`config.mk`:
```
export PLATFORM = ihp-sg13g2
export DESIGN_NAME = up_cpu_bridge
export DESIGN_NICKNAME = d
export VERILOG_FILES = /design/src/rtl/up_cpu_bridge_pkg.sv /design/src/rtl/up_tout_cnt.sv /design/src/rtl/up_cpu_bridge.sv
export SDC_FILE = /design/constraint.sdc
export NUM_CORES = 1
export LEC_CHECK = 0
export BUFFER_PORTS_ARGS = -buffer_cell sg13g2_buf_4
export CAP_MARGIN = 25
export CORE_MARGIN = 20
export CORE_UTILIZATION = 35
export DETAILED_ROUTE_END_ITERATION = 6
export GPL_TIMING_DRIVEN = 0
export REMOVE_ABC_BUFFERS = 1
export SKIP_CTS_REPAIR_TIMING = 1
export SLEW_MARGIN = 30
export SYNTH_ARGS = -nofsm -noshare
export SYNTH_HDL_FRONTEND = slang
export SYNTH_SLANG_ARGS = --single-unit
export TNS_END_PERCENT = 30
```
`constraint.sdc`:
```
create_clock -name clk -period 1.5 [get_ports clk]
set_input_delay 0.075 -clock clk [delete_from_list [all_inputs] [get_ports clk]]
set_output_delay 0.075 -clock clk [all_outputs]
set_load 0.005 [all_outputs]
```
`src/rtl/up_cpu_bridge_pkg.sv`:
```
// Shared definitions for the up-protocol CPU-side master.
package up_cpu_bridge_pkg;

  // Bridge transaction states.
  typedef enum logic [2:0] {
    ST_IDLE,
    ST_STRB,
    ST_WAIT,
    ST_DONE,
    ST_FLUSH
  } up_state_e;

  // uprdy latency of the configuration RAM macro; a late uprdy can
  // arrive up to this many cycles after upen is dropped.
  localparam int unsigned UP_RAM_RDY_LAT = 2;

endpackage

```
`src/rtl/up_tout_cnt.sv`:
```
// Clear/enable timeout counter with a terminal pulse for up-protocol masters.
// limit = 0 disables the terminal pulse; the count saturates instead of wrapping.
module up_tout_cnt #(
  parameter int unsigned G_W = 8
) (
  input  logic           clk,
  input  logic           rst_n,
  input  logic           clr,
  input  logic           en,
  input  logic [G_W-1:0] limit,
  output logic           term
);

  logic [G_W-1:0] cnt_q;
  logic [G_W-1:0] cnt_d;

  // Next count: clear wins, otherwise count up and stick at all-ones.
  always_comb begin
    cnt_d = cnt_q;
    if (clr) begin
      cnt_d = '0;
    end else if (en && (cnt_q != '1)) begin
      cnt_d = cnt_q + 1'b1;
    end
  end

  // Terminal pulse on the cycle the limit-th enabled cycle is counted.
  always_comb begin
    term = en && !clr && (limit != '0) && (cnt_q == (limit - 1'b1));
  end

  // Count register.
  always_ff @(posedge clk or negedge rst_n) begin
    if (!rst_n) begin
      cnt_q <= '0;
    end else begin
      cnt_q <= cnt_d;
    end
  end

endmodule

```
`src/rtl/up_cpu_bridge.sv`:
```
// Host-strobe to up-protocol master: one outstanding access, single-cycle
// upws/uprs, held upen/upa/updi, programmable timeout with post-abort flush.
module up_cpu_bridge
  import up_cpu_bridge_pkg::*;
#(
  parameter int unsigned G_ADDR   = 10,
  parameter int unsigned G_WIDTH  = 32,
  parameter int unsigned G_TOUT_W = 8,
  parameter int unsigned G_FLUSH  = UP_RAM_RDY_LAT
) (
  input  logic                clk,
  input  logic                rst_n,
  input  logic                hreq,
  input  logic                hwr,
  input  logic [G_ADDR-1:0]   haddr,
  input  logic [G_WIDTH-1:0]  hwdata,
  input  logic [G_TOUT_W-1:0] htout,
  output logic                hbusy,
  output logic                hack,
  output logic                herr,
  output logic [G_WIDTH-1:0]  hrdata,
  output logic                upen,
  output logic [G_ADDR-1:0]   upa,
  output logic                upws,
  output logic                uprs,
  output logic [G_WIDTH-1:0]  updi,
  input  logic [G_WIDTH-1:0]  updo,
  input  logic                uprdy
);

  localparam int unsigned FW = (G_FLUSH > 1) ? $clog2(G_FLUSH) : 1;
  localparam logic [FW-1:0] FLUSH_LAST = FW'(G_FLUSH - 1);

  up_state_e             state_q, state_d;
  logic                  dir_q, dir_d;
  logic [G_TOUT_W-1:0]   limit_q, limit_d;
  logic [FW-1:0]         flush_q, flush_d;
  logic                  hbusy_q, hbusy_d;
  logic                  hack_q, hack_d;
  logic                  herr_q, herr_d;
  logic [G_WIDTH-1:0]    hrdata_q, hrdata_d;
  logic                  upen_q, upen_d;
  logic [G_ADDR-1:0]     upa_q, upa_d;
  logic                  upws_q, upws_d;
  logic                  uprs_q, uprs_d;
  logic [G_WIDTH-1:0]    updi_q, updi_d;
  logic                  cnt_clr, cnt_en, cnt_term;

  up_tout_cnt #(
    .G_W (G_TOUT_W)
  ) u_tout_cnt (
    .clk   (clk),
    .rst_n (rst_n),
    .clr   (cnt_clr),
    .en    (cnt_en),
    .limit (limit_q),
    .term  (cnt_term)
  );

  // Outputs are registered, so each *_d holds the value for the state being entered.
  always_comb begin
    state_d  = state_q;
    dir_d    = dir_q;
    limit_d  = limit_q;
    flush_d  = flush_q;
    hbusy_d  = hbusy_q;
    hack_d   = 1'b0;
    herr_d   = 1'b0;
    hrdata_d = hrdata_q;
    upen_d   = upen_q;
    upa_d    = upa_q;
    upws_d   = 1'b0;
    uprs_d   = 1'b0;
    updi_d   = updi_q;
    cnt_clr  = 1'b0;
    cnt_en   = 1'b0;

    case (state_q)
      ST_IDLE: begin
        if (hreq) begin
          state_d = ST_STRB;
          dir_d   = hwr;
          limit_d = htout;
          upa_d   = haddr;
          updi_d  = hwdata;
          hbusy_d = 1'b1;
          upen_d  = 1'b1;
          upws_d  = hwr;
          uprs_d  = !hwr;
        end
      end

      // STRB shares WAIT's completion path; the counter only runs in WAIT,
      // so STRB itself can never time out.
      ST_STRB, ST_WAIT: begin
        cnt_clr = (state_q == ST_STRB);
        cnt_en  = (state_q == ST_WAIT);
        if (uprdy) begin
          if (!dir_q) begin
            hrdata_d = updo;
          end
          upen_d  = 1'b0;
          hack_d  = 1'b1;
          state_d = ST_DONE;
        end else if (cnt_term) begin
          upen_d  = 1'b0;
          flush_d = '0;
          state_d = ST_FLUSH;
          if (FLUSH_LAST == '0) begin
            hack_d = 1'b1;
            herr_d = 1'b1;
          end
        end else begin
          state_d = ST_WAIT;
        end
      end

      ST_DONE: begin
        hbusy_d = 1'b0;
        state_d = ST_IDLE;
      end

      ST_FLUSH: begin
        if (flush_q == FLUSH_LAST) begin
          hbusy_d = 1'b0;
          state_d = ST_IDLE;
        end else begin
          flush_d = flush_q + 1'b1;
          if ((flush_q + 1'b1) == FLUSH_LAST) begin
            hack_d = 1'b1;
            herr_d = 1'b1;
          end
        end
      end

      default: begin
        hbusy_d = 1'b0;
        upen_d  = 1'b0;
        state_d = ST_IDLE;
      end
    endcase
  end

  // State and registered outputs, all async-cleared.
  always_ff @(posedge clk or negedge rst_n) begin
    if (!rst_n) begin
      state_q  <= ST_IDLE;
      dir_q    <= 1'b0;
      limit_q  <= '0;
      flush_q  <= '0;
      hbusy_q  <= 1'b0;
      hack_q   <= 1'b0;
      herr_q   <= 1'b0;
      hrdata_q <= '0;
      upen_q   <= 1'b0;
      upa_q    <= '0;
      upws_q   <= 1'b0;
      uprs_q   <= 1'b0;
      updi_q   <= '0;
    end else begin
      state_q  <= state_d;
      dir_q    <= dir_d;
      limit_q  <= limit_d;
      flush_q  <= flush_d;
      hbusy_q  <= hbusy_d;
      hack_q   <= hack_d;
      herr_q   <= herr_d;
      hrdata_q <= hrdata_d;
      upen_q   <= upen_d;
      upa_q    <= upa_d;
      upws_q   <= upws_d;
      uprs_q   <= uprs_d;
      updi_q   <= updi_d;
    end
  end

  assign hbusy  = hbusy_q;
  assign hack   = hack_q;
  assign herr   = herr_q;
  assign hrdata = hrdata_q;
  assign upen   = upen_q;
  assign upa    = upa_q;
  assign upws   = upws_q;
  assign uprs   = uprs_q;
  assign updi   = updi_q;

endmodule

```
`ihp-sg13g2_excerpts/config.mk`:
```
# Excerpt of ihp-sg13g2/config.mk
# The design's config.mk overrides what is set with ?=.
export DONT_USE_CELLS += \
sg13g2_lgcp_1 \
sg13g2_sighold \
sg13g2_slgcp_1 \
sg13g2_dfrbp_2
export IO_PLACER_V ?= Metal2
export IO_PLACER_H ?= Metal3
export CORE_MARGIN ?= 17.5
export PLACE_DENSITY ?= 0.65
export MIN_ROUTING_LAYER    ?= Metal2
export MAX_ROUTING_LAYER    ?= Metal5
```
`ihp-sg13g2_excerpts/tech.lef`:
```
# Excerpt of ihp-sg13g2/lef/sg13g2_tech.lef
LAYER Metal2
  TYPE ROUTING ;
  DIRECTION VERTICAL ;
  PITCH 0.48 ;
  WIDTH 0.20 ;
END Metal2
LAYER Metal3
  TYPE ROUTING ;
  DIRECTION HORIZONTAL ;
  PITCH 0.42 ;
  WIDTH 0.20 ;
END Metal3
LAYER Metal4
  TYPE ROUTING ;
  DIRECTION VERTICAL ;
  PITCH 0.48 ;
  WIDTH 0.20 ;
END Metal4
LAYER Metal5
  TYPE ROUTING ;
  DIRECTION HORIZONTAL ;
  PITCH 0.42 ;
  WIDTH 0.20 ;
END Metal5
# Excerpt of ihp-sg13g2/lef/sg13g2_stdcell.lef
SITE CoreSite
  CLASS CORE ;
  SIZE 0.48 BY 3.78 ;
END CoreSite
```
`ihp-sg13g2_excerpts/setRC.tcl`:
```
# Excerpt of ihp-sg13g2/setRC.tcl
# Resistance in kohm and capacitance in pF, per um of wire. Final timing uses extracted values instead.
set_layer_rc -layer Metal2 -resistance 2.53519E-03 -capacitance 1.69121E-04
set_layer_rc -layer Metal3 -resistance 1.54329E-03 -capacitance 1.82832E-04
set_layer_rc -layer Metal4 -resistance 6.31424E-04 -capacitance 1.66454E-04
set_layer_rc -layer Metal5 -resistance 6.84051E-04 -capacitance 8.57431E-05
set_wire_rc -signal -resistance 2.07259E-03 -capacitance 1.73072E-04
set_wire_rc -clock -resistance 2.48603E-03 -capacitance 1.44812E-04
```
`ihp-sg13g2_excerpts/cells.lib`:
```
/* An excerpt, not the whole library; the values are those that the flow read. It holds, for a
   selection of cell families, the type with the most instances after synthesis of the first run.
   Some cells of the worst setup path after layout of the first run are included. Some of that
   path's arcs have their delay table, in full. Further tables are examples, with their first few
   index points only. Everything else is left out. */
/* ihp-sg13g2/lib/sg13g2_stdcell_typ_1p20V_25C.lib */
library (sg13g2_stdcell_typ_1p20V_25C) {
  delay_model : table_lookup;
  capacitive_load_unit (1,pf);
  leakage_power_unit : "1pW";
  time_unit : "1ns";
  voltage_unit : "1V";
  input_threshold_pct_fall : 50;
  input_threshold_pct_rise : 50;
  nom_temperature : 25;
  nom_voltage : 1.2;
  output_threshold_pct_fall : 50;
  output_threshold_pct_rise : 50;
  slew_lower_threshold_pct_fall : 20;
  slew_lower_threshold_pct_rise : 20;
  slew_upper_threshold_pct_fall : 80;
  slew_upper_threshold_pct_rise : 80;
  operating_conditions (sg13g2_stdcell_typ_1p20V_25C) {
    process : 1;
    temperature : 25;
    voltage : 1.2;
  }
  lu_table_template (TIMING_DELAY_7x7ds1) {
    variable_1 : input_net_transition;
    variable_2 : total_output_net_capacitance;
  }
  power_lut_template (passive_POWER_7x1ds1) {
    variable_1 : input_transition_time;
  }
  cell (sg13g2_buf_2) {
    area : 9.072;
    pin (X) {
      direction : "output";
      function : "A";
      timing () {
        related_pin : "A";
        timing_sense : positive_unate;
        timing_type : combinational;
        cell_rise (TIMING_DELAY_7x7ds1) {
          index_1 ("0.0186, 0.0966, 0.174, 0.3294, 0.6408, 1.263, 2.5074");
          index_2 ("0.001, 0.0468, 0.078, 0.1296, 0.216, 0.36, 0.6");
          values ( \
            "0.0560683, 0.126202, 0.169967, 0.241918, 0.362315, 0.562233, 0.895548", \
            "0.0935084, 0.164723, 0.20844, 0.280341, 0.400506, 0.601202, 0.934418", \
            "0.117733, 0.190429, 0.234213, 0.306203, 0.42641, 0.626761, 0.960431", \
            "0.152792, 0.229717, 0.272788, 0.344359, 0.46425, 0.664215, 0.997503", \
            "0.200937, 0.287749, 0.330368, 0.401223, 0.520785, 0.719891, 1.05289", \
            "0.26609, 0.368462, 0.411913, 0.48229, 0.601108, 0.800279, 1.13212", \
            "0.354724, 0.48041, 0.528316, 0.600564, 0.719995, 0.917843, 1.24889" \
          );
        }
      }
    }
    pin (A) {
      direction : "input";
      capacitance : 0.00261926;
    }
  }
  cell (sg13g2_dfrbpq_1) {
    area : 48.9888;
    cell_leakage_power : 510.516;
    pin (Q) {
      direction : "output";
      function : "IQ";
      timing () {
        related_pin : "CLK";
        timing_sense : non_unate;
        timing_type : rising_edge;
        cell_rise (TIMING_DELAY_7x7ds1) {
          index_1 ("0.0186, 0.0966, 0.174, 0.3294, 0.6408, 1.263, 2.5074");
          index_2 ("0.001, 0.0234, 0.039, 0.0648, 0.108, 0.18, 0.3");
          values ( \
            "0.156312, 0.221556, 0.264872, 0.336742, 0.456284, 0.655461, 0.98727", \
            "0.193883, 0.259702, 0.303134, 0.374646, 0.494267, 0.693571, 1.02603", \
            "0.219552, 0.28525, 0.328671, 0.400172, 0.519756, 0.718981, 1.05283", \
            "0.258003, 0.323679, 0.367198, 0.438686, 0.558207, 0.75734, 1.0894", \
            "0.313349, 0.378983, 0.422406, 0.494019, 0.613563, 0.812697, 1.14462", \
            "0.389671, 0.455303, 0.498808, 0.570266, 0.689911, 0.889149, 1.22102", \
            "0.492522, 0.55849, 0.601935, 0.673454, 0.793027, 0.992345, 1.32417" \
          );
        }
      }
    }
    pin (CLK) {
      direction : "input";
      capacitance : 0.00276968;
      internal_power () {
        rise_power (passive_POWER_7x1ds1) {
          index_1 ("0.0186, 0.0966");
          values ( \
            "0.0110468, 0.0106605" \
          );
        }
      }
    }
    pin (D) {
      direction : "input";
      capacitance : 0.00141962;
    }
    pin (RESET_B) {
      direction : "input";
      capacitance : 0.00508666;
    }
    ff (IQ,IQN) {
      clear : "RESET_B'";
      clocked_on : "CLK";
      next_state : "D";
    }
  }
  cell (sg13g2_mux2_1) {
    area : 18.144;
    cell_leakage_power : 246.339;
    pin (X) {
      direction : "output";
      function : "(!S*A0)+(S*A1)";
    }
    pin (A0) {
      direction : "input";
      capacitance : 0.00278055;
    }
    pin (A1) {
      direction : "input";
      capacitance : 0.00288461;
    }
    pin (S) {
      direction : "input";
      capacitance : 0.00505031;
    }
  }
  cell (sg13g2_nor2_2) {
    area : 10.8864;
    pin (Y) {
      direction : "output";
      function : "!(A+B)";
      timing () {
        related_pin : "B";
        timing_sense : negative_unate;
        timing_type : combinational;
        cell_rise (TIMING_DELAY_7x7ds1) {
          index_1 ("0.0186, 0.0966, 0.174, 0.3294, 0.6408, 1.263, 2.5074");
          index_2 ("0.001, 0.0234, 0.039, 0.0648, 0.108, 0.18, 0.3");
          values ( \
            "0.0310609, 0.0993172, 0.144975, 0.219761, 0.344584, 0.552478, 0.899323", \
            "0.0515849, 0.133242, 0.179925, 0.255235, 0.380412, 0.588677, 0.935714", \
            "0.062146, 0.161613, 0.212425, 0.289809, 0.415365, 0.623506, 0.970105", \
            "0.0767924, 0.204997, 0.266687, 0.354271, 0.486423, 0.696637, 1.04305", \
            "0.0960221, 0.26652, 0.346924, 0.456857, 0.612191, 0.839146, 1.19266", \
            "0.121341, 0.34647, 0.454533, 0.599503, 0.797765, 1.07213, 1.46405", \
            "0.153764, 0.45101, 0.594452, 0.790402, 1.05603, 1.41106, 1.90204" \
          );
        }
      }
    }
    pin (A) {
      direction : "input";
      capacitance : 0.00580332;
    }
    pin (B) {
      direction : "input";
      capacitance : 0.00560432;
    }
  }
  cell (sg13g2_o21ai_1) {
    area : 9.072;
    cell_leakage_power : 126.64;
    pin (Y) {
      direction : "output";
      function : "!((A1+A2)*B1)";
    }
    pin (A1) {
      direction : "input";
      capacitance : 0.00337155;
    }
    pin (A2) {
      direction : "input";
      capacitance : 0.0033406;
    }
    pin (B1) {
      direction : "input";
      capacitance : 0.00320963;
    }
  }
}
```
### After elaboration in Yosys (flattened, before gate mapping)

Cells that the tools add are included.

| word-level totals | value |
|---|---|
| input bits | 87 |
| register bits | 101 |

| operators by class | value |
|---|---|
| reductions and logical operators | 18 |
| add/sub/neg operators | 3 |
| bitwise logic cells | 3 |
| equal/unequal tests | 11 |
| mux-type cells | 27 |

Operators with widths:

| operator | number |
|---|---|
| two-way mux 1 bit | 16 |
| two-way mux 8 bit | 2 |
| two-way mux 3 bit | 4 |
| AND reduction 3 bit | 4 |
| case mux 3 bit (3 select lines) | 1 |
| adder 8 x 1 -> 8 bit (second input constant) | 1 |
| equality test 8 bit | 1 |
| inequality test 2 bit (second input constant) | 4 |
| inequality test 8 bit (second input constant) | 1 |
| nonzero test 8 bit | 1 |
| subtractor 8 x 1 -> 8 bit (second input constant) | 1 |
| equality test 3 x 2 -> 1 bit (second input constant) | 2 |
| case mux 1 bit (3 select lines) | 2 |
| logical AND 1 bit | 4 |
| case mux 1 bit (2 select lines) | 2 |
| AND reduction 2 bit | 2 |
| nonzero test 2 bit | 2 |
| OR reduction 2 bit | 2 |
| equality test 3 x 1 -> 1 bit (second input constant) | 1 |
| equality test 3 bit (second input constant) | 1 |
| logical NOT 3 bit | 1 |
| inequality test 3 bit (second input constant) | 1 |
| inverter 1 bit | 3 |
| logical NOT 1 bit | 2 |
| adder 1 bit (second input constant) | 1 |

### Depth between registers and ports, before layout

Gate-level depths: netlist of the first run.

| depth | value |
|---|---|
| word-level depth | 10 |
| depth in mapped cells | 6 |
| gate-level depth less buffers | 5 |

### By module

From an unflattened synthesis of the first run, not the netlist that was laid out.

| second synthesis, totals | value |
|---|---|
| cells, all modules | 298 |
| area total of the unflattened synthesis | 7698.5 um2 |

By module, submodules not included:

| module | seq. area each (um2) | area each (um2) | cells each | instances |
|---|---|---|---|---|
| up_cpu_bridge | 4556.0 | 6644.3 | 226 | 1 |
| up_tout_cnt | 391.9 | 1054.2 | 72 | 1 |

### Worst setup path before layout of the first run

OpenSTA, ideal clock, no wires.

| timing | value |
|---|---|
| path type | register -> register |
| start point | reg state_q[1] |
| end point | reg hrdata_q[10], in the netlist hrdata[10] |
| arrival time | 0.934 ns |
| required time | 1.378 ns |
| cell stages (with the launch flop) | 7 |
| clock period less this slack | 1.055 ns |
| slack | 0.445 ns |
| path through | dfrbpq_1 xnor2_1 nor2_2 nand2_2 nor2_2 buf_8 mux2_1 |

| on the way | value |
|---|---|
| word-level cells in the longest chain between the ends | 3 |

Ends and longest elaborated chain:

| element | RTL line | RTL |
|---|---|---|
| start, declared | up_cpu_bridge.sv:34 | `up_state_e state_q, state_d;` |
| start signal, assigned | up_cpu_bridge.sv:161 | `state_q <= state_d;` |
| equality test 3 x 1 -> 1 bit / equality test 3 x 2 -> 1 bit (equally long branches) | up_cpu_bridge.sv:78 | `case (state_q)` |
| OR reduction 2 bit * | up_cpu_bridge.sv:78 |  |
| AND reduction 3 bit (no line) * | -- |  |
| end signal, assigned | up_cpu_bridge.sv:168 | `hrdata_q <= hrdata_d;` |
| end, declared | up_cpu_bridge.sv:41 | `logic [G_WIDTH-1:0] hrdata_q, hrdata_d;` |

Every way passes the cells marked *; elsewhere a longest branch is shown, timed or not.
A chain may end at the register's enable or synchronous reset.

### Final worst setup path of the first run

| timing | value |
|---|---|
| start point | reg state_q[1] |
| end point | reg hrdata_q[0], in the netlist hrdata[0] |

Same word-level chain as after synthesis.

### Use of the excerpt's cells after synthesis of the first run

Instances and area:

| cell | number | area of all instances (um2) |
|---|---|---|
| dfrbpq_1 | 101 | 4947.9 |
| mux2_1 | 83 | 1506.0 |
| o21ai_1 | 14 | 127.0 |
| nor2_2 | 2 | 21.8 |
| buf_2 | 2 | 18.1 |
| types not in the excerpt (26) | 101 | 1066.7 |
| all cells | 303 | 7687.5 |

### Slew, load and delay along the final worst setup path of the first run

Loads are pin plus wire capacitance. Wire resistance can move a delay away from a plain table lookup.

| start of the path | value |
|---|---|
| path type | register -> register |
| clock arrival at the launching flip-flop | 0.2938 ns |

Arc by arc:

| cell | timing arc | transitions | input wire delay (ns) | input slew (ns) | fanout | load capacitance (pF) | arc delay (ns) | output arrival (ns) |
|---|---|---|---|---|---|---|---|---|
| dfrbpq_1 | CLK to Q | rise to rise | 0.0000 | 0.0294 | 8 | 0.0409 | 0.2751 | 0.5689 |
| xnor2_1 | B to Y | rise to fall | 0.0007 | 0.1708 | 3 | 0.0136 | 0.1503 | 0.7198 |
| nor2_2 | B to Y | fall to rise | 0.0001 | 0.1031 | 3 | 0.0162 | 0.1087 | 0.8287 |
| nand2_2 | B to Y | rise to fall | 0.0001 | 0.0931 | 2 | 0.0157 | 0.0921 | 0.9209 |
| nor2_2 | B to Y | fall to rise | 0.0003 | 0.0627 | 1 | 0.0054 | 0.0577 | 0.9789 |
| buf_1 | A to X | rise to rise | 0.0001 | 0.0473 | 6 | 0.0423 | 0.1799 | 1.1588 |
| buf_2 | A to X | rise to rise | 0.0013 | 0.1774 | 8 | 0.0557 | 0.2033 | 1.3634 |
| mux2_2 | S to X | rise to fall | 0.0008 | 0.1211 | 1 | 0.0018 | 0.2015 | 1.5656 |

| at the end point | value |
|---|---|
| arrival time | 1.5657 ns |
| required time | 1.6770 ns |
| slack | 0.1114 ns |

==> flow_metrics.tcl, run 1 <==
set metrics [dict create \
    vias 3298 \
    die_w_um 188 \
    fmax_ghz 0.720 \
    grt_pass1_vias 3356 \
    violations "fanout limit" \
    cts_root_buf "buf_8" \
    n_antenna_cell 0 \
    r2r_start "state_q[1]$_DFFE_PN0P_" \
    drtAntennaViolNets 0 \
    yosys_warnings 1 \
    dpl_cell_area_mm2 0.0102 \
    tapCellCount 0 \
    min_path_type "in2reg" \
    design_area_mm2 0.0124 \
    critPathCaptureType "flip-flop" \
    crit_family "buffers and inverters" \
    place_inst 491 \
    r2r_cells 7 \
    status "finished, violations left" \
    cts-buffers-inserted 17 \
    drc 0 \
    synthToLayoutAreaGrowth_pct 60.9 \
    avgSynthCellArea_um2 25.4 \
    layout_common_cells "166 x buf_4, 101 x dfrbpq_1, 84 x dlygate4sd3_1" \
    initial_core_util 0.362 \
    r2r_setup_slack_ns 0.11 \
    crit_end "hrdata[0]$_DFFE_PN0P_" \
    rows 38 \
    via_per_inst 5.47 \
    critical_path.max_stage_delay_ns 0.28 \
    synth_cells 303 \
    p_per_area_mw_per_mm2 952 \
    finalNetCount 681 \
    p_leak_nw 698 \
    arrival_ns 1.57 \
    ys_seq_elements 101 \
    die-area_mm2 0.0354 \
    crit_slowest_cell "dfrbpq_1" \
    io_pins 167 \
    reg2reg_to "hrdata[0]$_DFFE_PN0P_" \
    portBuffers 166 \
    hold_viol 0 \
    clkLatencyLatePin_ns 0.29 \
    syn_area_mm2 0.00769 \
    cpMostUsedCell "nor2_2" \
    grt_start_max_net_pins 17 \
    cp.required_ns 1.68 \
    cap_viol_max_count 0 \
    setup_viol 0 \
    drt_iter0_drc 137 \
    hpwl_um 13600 \
    cts_tree "done" \
    yosysSeqAreaShare 0.644 \
    drtPass1Iterations 4 \
    min_period_over_period 0.926 \
    gr-usage-all-layers 0.0645 \
    p_total_mw 11.8 \
    cts.sinks 101 \
    clock_path_buffers 2 \
    die_h_um 188 \
    relSlewSlack 0.860 \
    skew_ns 0.00478 \
    tightest_slew_ns 0.351 \
    crit_start "state_q[1]$_DFFE_PN0P_" \
    fin_util 0.582 \
    cp.depth 7 \
    coreArea_mm2 0.0212 \
    rsz0062_at_grt "no" \
    synth_cell_type_count 31 \
    instances_no_fill 603 \
    gp_congestion 0.604 \
    vdd_drop_max_mv 7.86 \
    wl_per_cell_um 30.9 \
    layout_commonest_cell "buf_4" \
    drive_above_1_share 0.332 \
    grt_overflow_total 0 \
    maxSlewViolCount 0 \
    h-tree-depth 4 \
    critPathLaunchType "flip-flop" \
    crit_path_max_fanout 8 \
    clk_pin_slew_ns 0.03 \
    totalWireLength_um 18600 \
    crit_type "reg2reg" \
    crit_buf_inv 2 \
    drv_fanout 1 \
    path_cells "xnor2_1 -> nor2_2 -> nand2_2 -> nor2_2 -> buf_1 -> buf_2 -> mux2_2" \
    finalCriticalPeriod_ns 1.39 \
    grt_pass1_wl_um 25300 \
    antenna_found_initial 0 \
]
-- area by class of cell --
class,instances,area (um2)
Sequential cell,101,4950
Fill cell,988,8870
Inverter,10,54.4
Timing Repair Buffer,282,4030
Clock inverter,11,59.9
Clock buffer,17,749
Multi-Input combinational cell,182,2530
-- routing by layer --
| metal | global-route usage | wire, um | vias to the layer above | part of all wire |
|---|---|---|---|---|
| Metal3 | 0.116 | 8860 | 28 | 0.48 |
| Metal5 | 0 | 0 | - | 0 |
| Metal2 | 0.144 | 9610 | 1529 | 0.52 |
| Metal4 | 0 | 171 | 0 | 0.0092 |
| Metal1 | - | - | 1741 | - |
-- stage by stage --
stage	hold WS (ns)	TNS (ns)	worst slack, ns
2_1_floorplan	0.131	-21.40	-0.414
3_3_place_gp	0.218	-56.13	-0.973
3_5_place_dp	0.219	-0.345	-0.0469
4_1_cts	-0.0995	-0.500	-0.0688
5_1_grt	0.0563	0	0.00893
6_report	0.0620	0	0.111
-- tightest hold or removal path, stage by stage --
cell     delay (ns)
buf_4          0.06
nor2b_2        0.09
and3_1         0.09
-- cell usage after synthesis --
cell type	count	area [um2]
a21o_1	3	38.1
a21oi_1	4	36.3
a221oi_1	2	29.0
a22oi_1	4	43.4
and2_1	2	18.1
and3_1	1	12.7
buf_2	2	18.1
buf_4	5	72.6
buf_8	3	70.8
dfrbpq_1	101	4950
inv_1	10	54.4
mux2_1	83	1510
mux2_2	2	39.9
nand2_1	7	50.8
nand2_2	1	10.9
nand2b_1	6	54.4
nand3_1	7	63.5
nand4_1	1	10.9
nor2_1	13	94.3
nor2_2	2	21.8
nor2b_1	5	45.4
nor3_1	2	18.1
nor4_1	4	43.5
nor4_2	2	43.5
o21ai_1	14	127
or2_1	4	36.3
or2_2	1	10.9
or3_1	3	38.1
or4_1	2	29.0
xnor2_1	5	72.6
xor2_1	2	29.0
-- worst min path at each step --
stage / start / to / slack (ns) / cells after the start
5_1_grt: hreq / upws$_DFF_PN0_ / 0.06 / 3
3_5_place_dp: hwr / uprs$_DFF_PN0_ / 0.22 / 2
6_report: hreq / upws$_DFF_PN0_ / 0.06 / 3
4_1_cts: hwr / uprs$_DFF_PN0_ / -0.1 / 2
2_1_floorplan: hwr / uprs$_DFF_PN0_ / 0.13 / 1
3_3_place_gp: hwr / uprs$_DFF_PN0_ / 0.22 / 2
-- flip-flops by register name (all words and copies together) (netlist names), 3 cells and up --
signal and flops:
hrdata 32, updi 32, upa 10, limit_q 8
state_q 3, u_tout_cnt.cnt_q 8
-- power by group --
part | internal, mW | switching (mW)
registers | 5.36 | 0.556
logic | 2.29 | 1.14
clock network | 1.62 | 0.812
total | 9.27 | 2.51
-- cell families (layout without fill, tap and decap cells) --
| group | Yosys count | in the layout | share of synthesized area |
|---|---|---|---|
| compound gates | 27 | 27 | 0.0356 |
| xor+xnor | 7 | 7 | 0.0132 |
| mux | 85 | 85 | 0.201 |
| simple gates | 63 | 63 | 0.0784 |
| buf+inv | 20 | 320 | 0.0281 |
| flops | 101 | 101 | 0.644 |
No activity file was read; power rests on OpenSTA's default activity.
==> run 2, diff against run 1 <==
CORE_UTILIZATION = 50   (was 35)
PLACE_DENSITY = 0.81   (was unset)
==> run 2 against run 1 <==
  * The flow still finishes with violations (fanout limit)
  * Global-route usage rose by 1.7 points
  * Utilization increased by 22 points
  * Sequential share of layout area rose by 1.1 points
  * Critical path type unchanged
  * Critical endpoint is now hrdata[19]$_DFFE_PN0P_
==> flow_metrics.tcl, run 2 (synthesized netlist as in run 1, its figures left out) <==
set metrics [dict create \
    die_h_um 164 \
    arrival_ns 1.63 \
    tapCellCount 0 \
    vdd_drop_max_mv 13.4 \
    tightest_slew_ns 0.365 \
    n_antenna_cell 0 \
    initial_core_util 0.515 \
    grt_start_max_net_pins 17 \
    r2r_start "state_q[0]$_DFFE_PN0P_" \
    via_per_inst 5.76 \
    relSlewSlack 0.854 \
    grt_pass1_wl_um 24000 \
    reg2reg_to "hrdata[19]$_DFFE_PN0P_" \
    critPathLaunchType "flip-flop" \
    h-tree-depth 4 \
    gr-usage-all-layers 0.0814 \
    nFillCells 482 \
    finalCriticalPeriod_ns 1.41 \
    place_inst 491 \
    drive_above_1_share 0.329 \
    portBuffers 166 \
    die-area_mm2 0.0269 \
    io_pins 167 \
    instances_no_fill 605 \
    hold_viol 0 \
    gp_congestion 0.585 \
    rows 32 \
    clkLatencyLatePin_ns 0.34 \
    grt_pass1_vias 3269 \
    busiest_layer "Metal2" \
    r2r_cells 8 \
    cap_viol_max_count 0 \
    min_path_type "in2reg" \
    hpwl_um 13500 \
    skew_ns 0.00688 \
    clk_pin_slew_ns 0.04 \
    grt_overflow_total 0 \
    drv_fanout 1 \
    p_leak_nw 320 \
    hp-start "hreq" \
    layout_common_cells "170 x buf_4, 100 x dfrbpq_1, 84 x dlygate4sd3_1" \
    hold_path_depth 3 \
    use_metal3 0.137 \
    p_total_mw 11.0 \
    r2r_setup_slack_ns 0.09 \
    use_metal4 0 \
    multiInputGateArea_mm2 0.00252 \
    drt_iter0_drc 207 \
    min_period_over_period 0.940 \
    coreArea_mm2 0.0149 \
    cts-buffers-inserted 17 \
    drtAntennaViolNets 0 \
    status "finished, violations left" \
    vias 3484 \
    cts_root_buf "buf_4" \
    layout_commonest_cell "buf_4" \
    setup_viol 0 \
    p_per_area_mw_per_mm2 917 \
    rsz0062_at_grt "no" \
    cp.required_ns 1.72 \
    drc 0 \
    cts.sinks 101 \
    clock_path_buffers 2 \
    fmax_ghz 0.709 \
    min_to "upws$_DFF_PN0_" \
    drtPass1Iterations 4 \
    crit_path_max_fanout 8 \
    totalWireLength_um 20500 \
    crit_type "reg2reg" \
    cts_tree "done" \
    use_metal2 0.195 \
    finalNetCount 683 \
    wl_per_cell_um 33.8 \
    violations "fanout limit" \
    maxSlewViolCount 0 \
    antenna_found_initial 0 \
    critPathCaptureType "flip-flop" \
    die_w_um 164 \
    synthToLayoutAreaGrowth_pct 56.6 \
    seqCellArea_mm2 0.00495 \
]
-- run 2: cell count changes in the layout (fill, tap and decap cells not counted), sizes merged --
cell,delta
buf,+2
-- run 2: worst max-delay path by stage --
stage | endpoint | slack (ns) | from | cells past startpoint
global route | hrdata[3]$_DFFE_PN0P_ | 0.01 | state_q[0]$_DFFE_PN0P_ | 8
CTS | hrdata[0]$_DFFE_PN0P_ | -0.17 | state_q[0]$_DFFE_PN0P_ | 8
detailed placement | hrdata[0]$_DFFE_PN0P_ | -0.16 | state_q[0]$_DFFE_PN0P_ | 8
finish | hrdata[19]$_DFFE_PN0P_ | 0.09 | state_q[0]$_DFFE_PN0P_ | 8
global placement | upa[5]$_DFFE_PN0P_ | -0.95 | state_q[2]$_DFFE_PN0P_ | 3
floorplan | limit_q[0]$_DFFE_PN0P_ | -0.41 | state_q[2]$_DFFE_PN0P_ | 3
-- run 2: cell type report --
class,instances,share of cell area
flip-flops and latches,101,0.411
repair buffers,284,0.337
multi-input cells,182,0.210
clock buffers,17,0.0326
clock inverters,11,0.00497
inverters,10,0.00452
-- run 2: per-layer routing --
metal / vias up / wire length [um]
Metal3: 65 / 8360
Metal1: 1747 / -
Metal4: 0 / 352
Metal2: 1672 / 11800
Metal5: - / 0
-- run 2: critical path, stage by stage (launching register included) --
cell	delay, ns
dfrbpq_1	0.23
xnor2_1	0.15
nor2_2	0.13
nand2_2	0.09
nor2_2	0.06
buf_2	0.12
buf_4	0.15
buf_2	0.16
mux2_1	0.21
-- run 2: power by group --
| group | switching, mW | internal (mW) |
|---|---|---|
| sequential | 0.604 | 5.36 |
| clock | 0.667 | 0.827 |
| combinational | 1.26 | 2.32 |
| total | 2.53 | 8.51 |
-- run 2: metrics by stage --
step                cell area (um2)  setup TNS, ns  utilization  hold slack (ns)  worst slack (ns)
floorplan                      7530         -21.40            -            0.131            -0.414
global placement               9940         -54.36        0.666            0.214            -0.951
detailed placement            10200          -1.93        0.681            0.215            -0.156
CTS                           10600          -2.15        0.712           -0.140            -0.168
global route                  12000              0        0.807          0.00913            0.0106
finish                        12000              0        0.807           0.0243            0.0901
==> run 3, diff against run 2 <==
BUFFER_PORTS_ARGS = -buffer_cell sg13g2_buf_2   (was -buffer_cell sg13g2_buf_4)
CORE_UTILIZATION = 54   (was 50)
PLACE_DENSITY = 0.87   (was 0.81)
SLEW_MARGIN = unset   (was 30)
clock period = 1.7 ns   (was 1.5 ns; I/O delays follow)
==> run 3 against run 2 <==
  * The flow still finishes with violations (fanout limit)
  * Non-clock buffer count decreased by 1
  * Largest power group unchanged
  * Utilization increased by 1.5 points
  * Sequential power decreased by 12%
  * Worst hold slack improved by 0.027 ns
  * Worst setup slack improved by 0.12 ns
  * Sequential share of layout area increased by 3.5 points
==> flow_metrics.tcl, run 3 (synthesized netlist as in run 1, its figures left out) <==
set metrics [dict create \
    status "finished, violations left" \
    violations "fanout limit" \
    via_per_inst 5.97 \
    die_h_um 159 \
    place_inst 492 \
    tightest_slew_ns 0.341 \
    totalWireLength_um 20600 \
    p_leak_nw 270 \
    cpMostUsedCell "buf_1" \
    setup_tns_ns 0 \
    hold-worst-slack_ns 0.0516 \
    cp.required_ns 1.91 \
    layout_commonest_cell "buf_2" \
    finalNetCount 682 \
    routed-wl-metal4_um 769 \
    grt_start_max_net_pins 17 \
    nFillCells 423 \
    crit_family "buffers and inverters" \
    hpwl_um 13600 \
    critPathLaunchType "flip-flop" \
    drive_above_1_share 0.316 \
    drt_iter0_drc 207 \
    finalCriticalPeriod_ns 1.49 \
    drv_fanout 1 \
    n_antenna_cell 0 \
    wl_metal2_um 11300 \
    hold_viol 0 \
    critical_path.max_stage_delay_ns 0.27 \
    arrival_ns 1.70 \
    crit_buf_inv 3 \
    cts_root_buf "buf_4" \
    gp_congestion 0.620 \
    die-area_mm2 0.0254 \
    vias 3603 \
    wl_per_cell_um 34.2 \
    h-tree-depth 4 \
    crit_path_max_fanout 8 \
    drc 0 \
    drtAntennaViolNets 0 \
    p_per_area_mw_per_mm2 829 \
    crit_slowest_cell "buf_1" \
    clock_path_buffers 2 \
    gr-usage-all-layers 0.0875 \
    cts.sinks 101 \
    design_area_mm2 0.0111 \
    p_total_mw 9.20 \
    rsz0062_at_grt "no" \
    crit_type "reg2reg" \
    path_cells "nor2b_1 -> nand2_1 -> buf_1 -> buf_1 -> buf_1 -> mux2_1" \
    rows 30 \
    tapCellCount 0 \
    skew_ns 0.00398 \
    portBuffers 166 \
    min_path_type "in2reg" \
    initial_core_util 0.569 \
    fmax_ghz 0.672 \
    setup_viol 0 \
    die_w_um 159 \
    pre_cts_ws_ns 0.230 \
    cap_viol_max_count 0 \
    antenna_found_initial 0 \
    wl_metal3_um 8610 \
    clkLatencyLatePin_ns 0.34 \
    cts-buffers-inserted 17 \
    fin_util 0.822 \
    grt_overflow_total 0 \
    maxSlewViolCount 0 \
    relSlewSlack 0.864 \
    min_period_over_period 0.875 \
    drtPass1Iterations 4 \
    critPathCaptureType "flip-flop" \
    grt_pass1_vias 3271 \
    dpl_cell_area_mm2 0.00927 \
    synthToLayoutAreaGrowth_pct 44.3 \
    grt_pass1_wl_um 24600 \
    clk_pin_slew_ns 0.04 \
    final.setup.worst_slack_ns 0.212 \
    io_pins 167 \
    layout_common_cells "166 x buf_2, 101 x dfrbpq_1, 84 x dlygate4sd3_1" \
    vdd_drop_max_mv 9.89 \
    coreArea_mm2 0.0135 \
    cts_tree "done" \
    instances_no_fill 604 \
]
==> run 3: worst paths after layout <==
check	startpoint	end	slack (ns)	cells after the start
setup / recovery	state_q[1]$_DFFE_PN0P_	updi[3]$_DFFE_PN0P_	0.21	6
hold / removal	hreq	upws$_DFF_PN0_	0.05	3
setup reg to reg	state_q[1]$_DFFE_PN0P_	updi[3]$_DFFE_PN0P_	0.21	6
hold reg to reg	updi[21]$_DFFE_PN0P_	updi[21]$_DFFE_PN0P_	0.32	1
max in group asynchronous	rst_n	hrdata[0]$_DFFE_PN0P_	0.85	5
min in group asynchronous	rst_n	hrdata[3]$_DFFE_PN0P_	0.26	3
==> run 3: power by group <==
group | internal [mW] | switching (mW)
combinational | 1.59 | 1.07
clock | 0.729 | 0.576
sequential | 4.72 | 0.505
total | 7.04 | 2.15
==> run 3: worst register-to-register path, stage delays in order (launching register included) <==
cell and delay, ns:
dfrbpq_1 0.26, nor2b_1 0.11, nand2_1 0.07, buf_1 0.18, buf_1 0.24, buf_1 0.27
mux2_1 0.23
==> run 3: final cells by class <==
type / instances / area [um2] / share of cell area
Clock inverter: 11 / 59.9 / 0.00540
Inverter: 10 / 54.4 / 0.00491
Sequential cell: 101 / 4950 / 0.446
Clock buffer: 17 / 392 / 0.0353
Multi-Input combinational cell: 182 / 2520 / 0.227
Timing Repair Buffer: 283 / 3120 / 0.281
==> run 3: per-layer routing <==
layer | global-route usage | part of all wire
Metal3 | 0.143 | 0.42
Metal5 | 0 | 0
Metal2 | 0.214 | 0.55
Metal4 | 0.000890 | 0.037
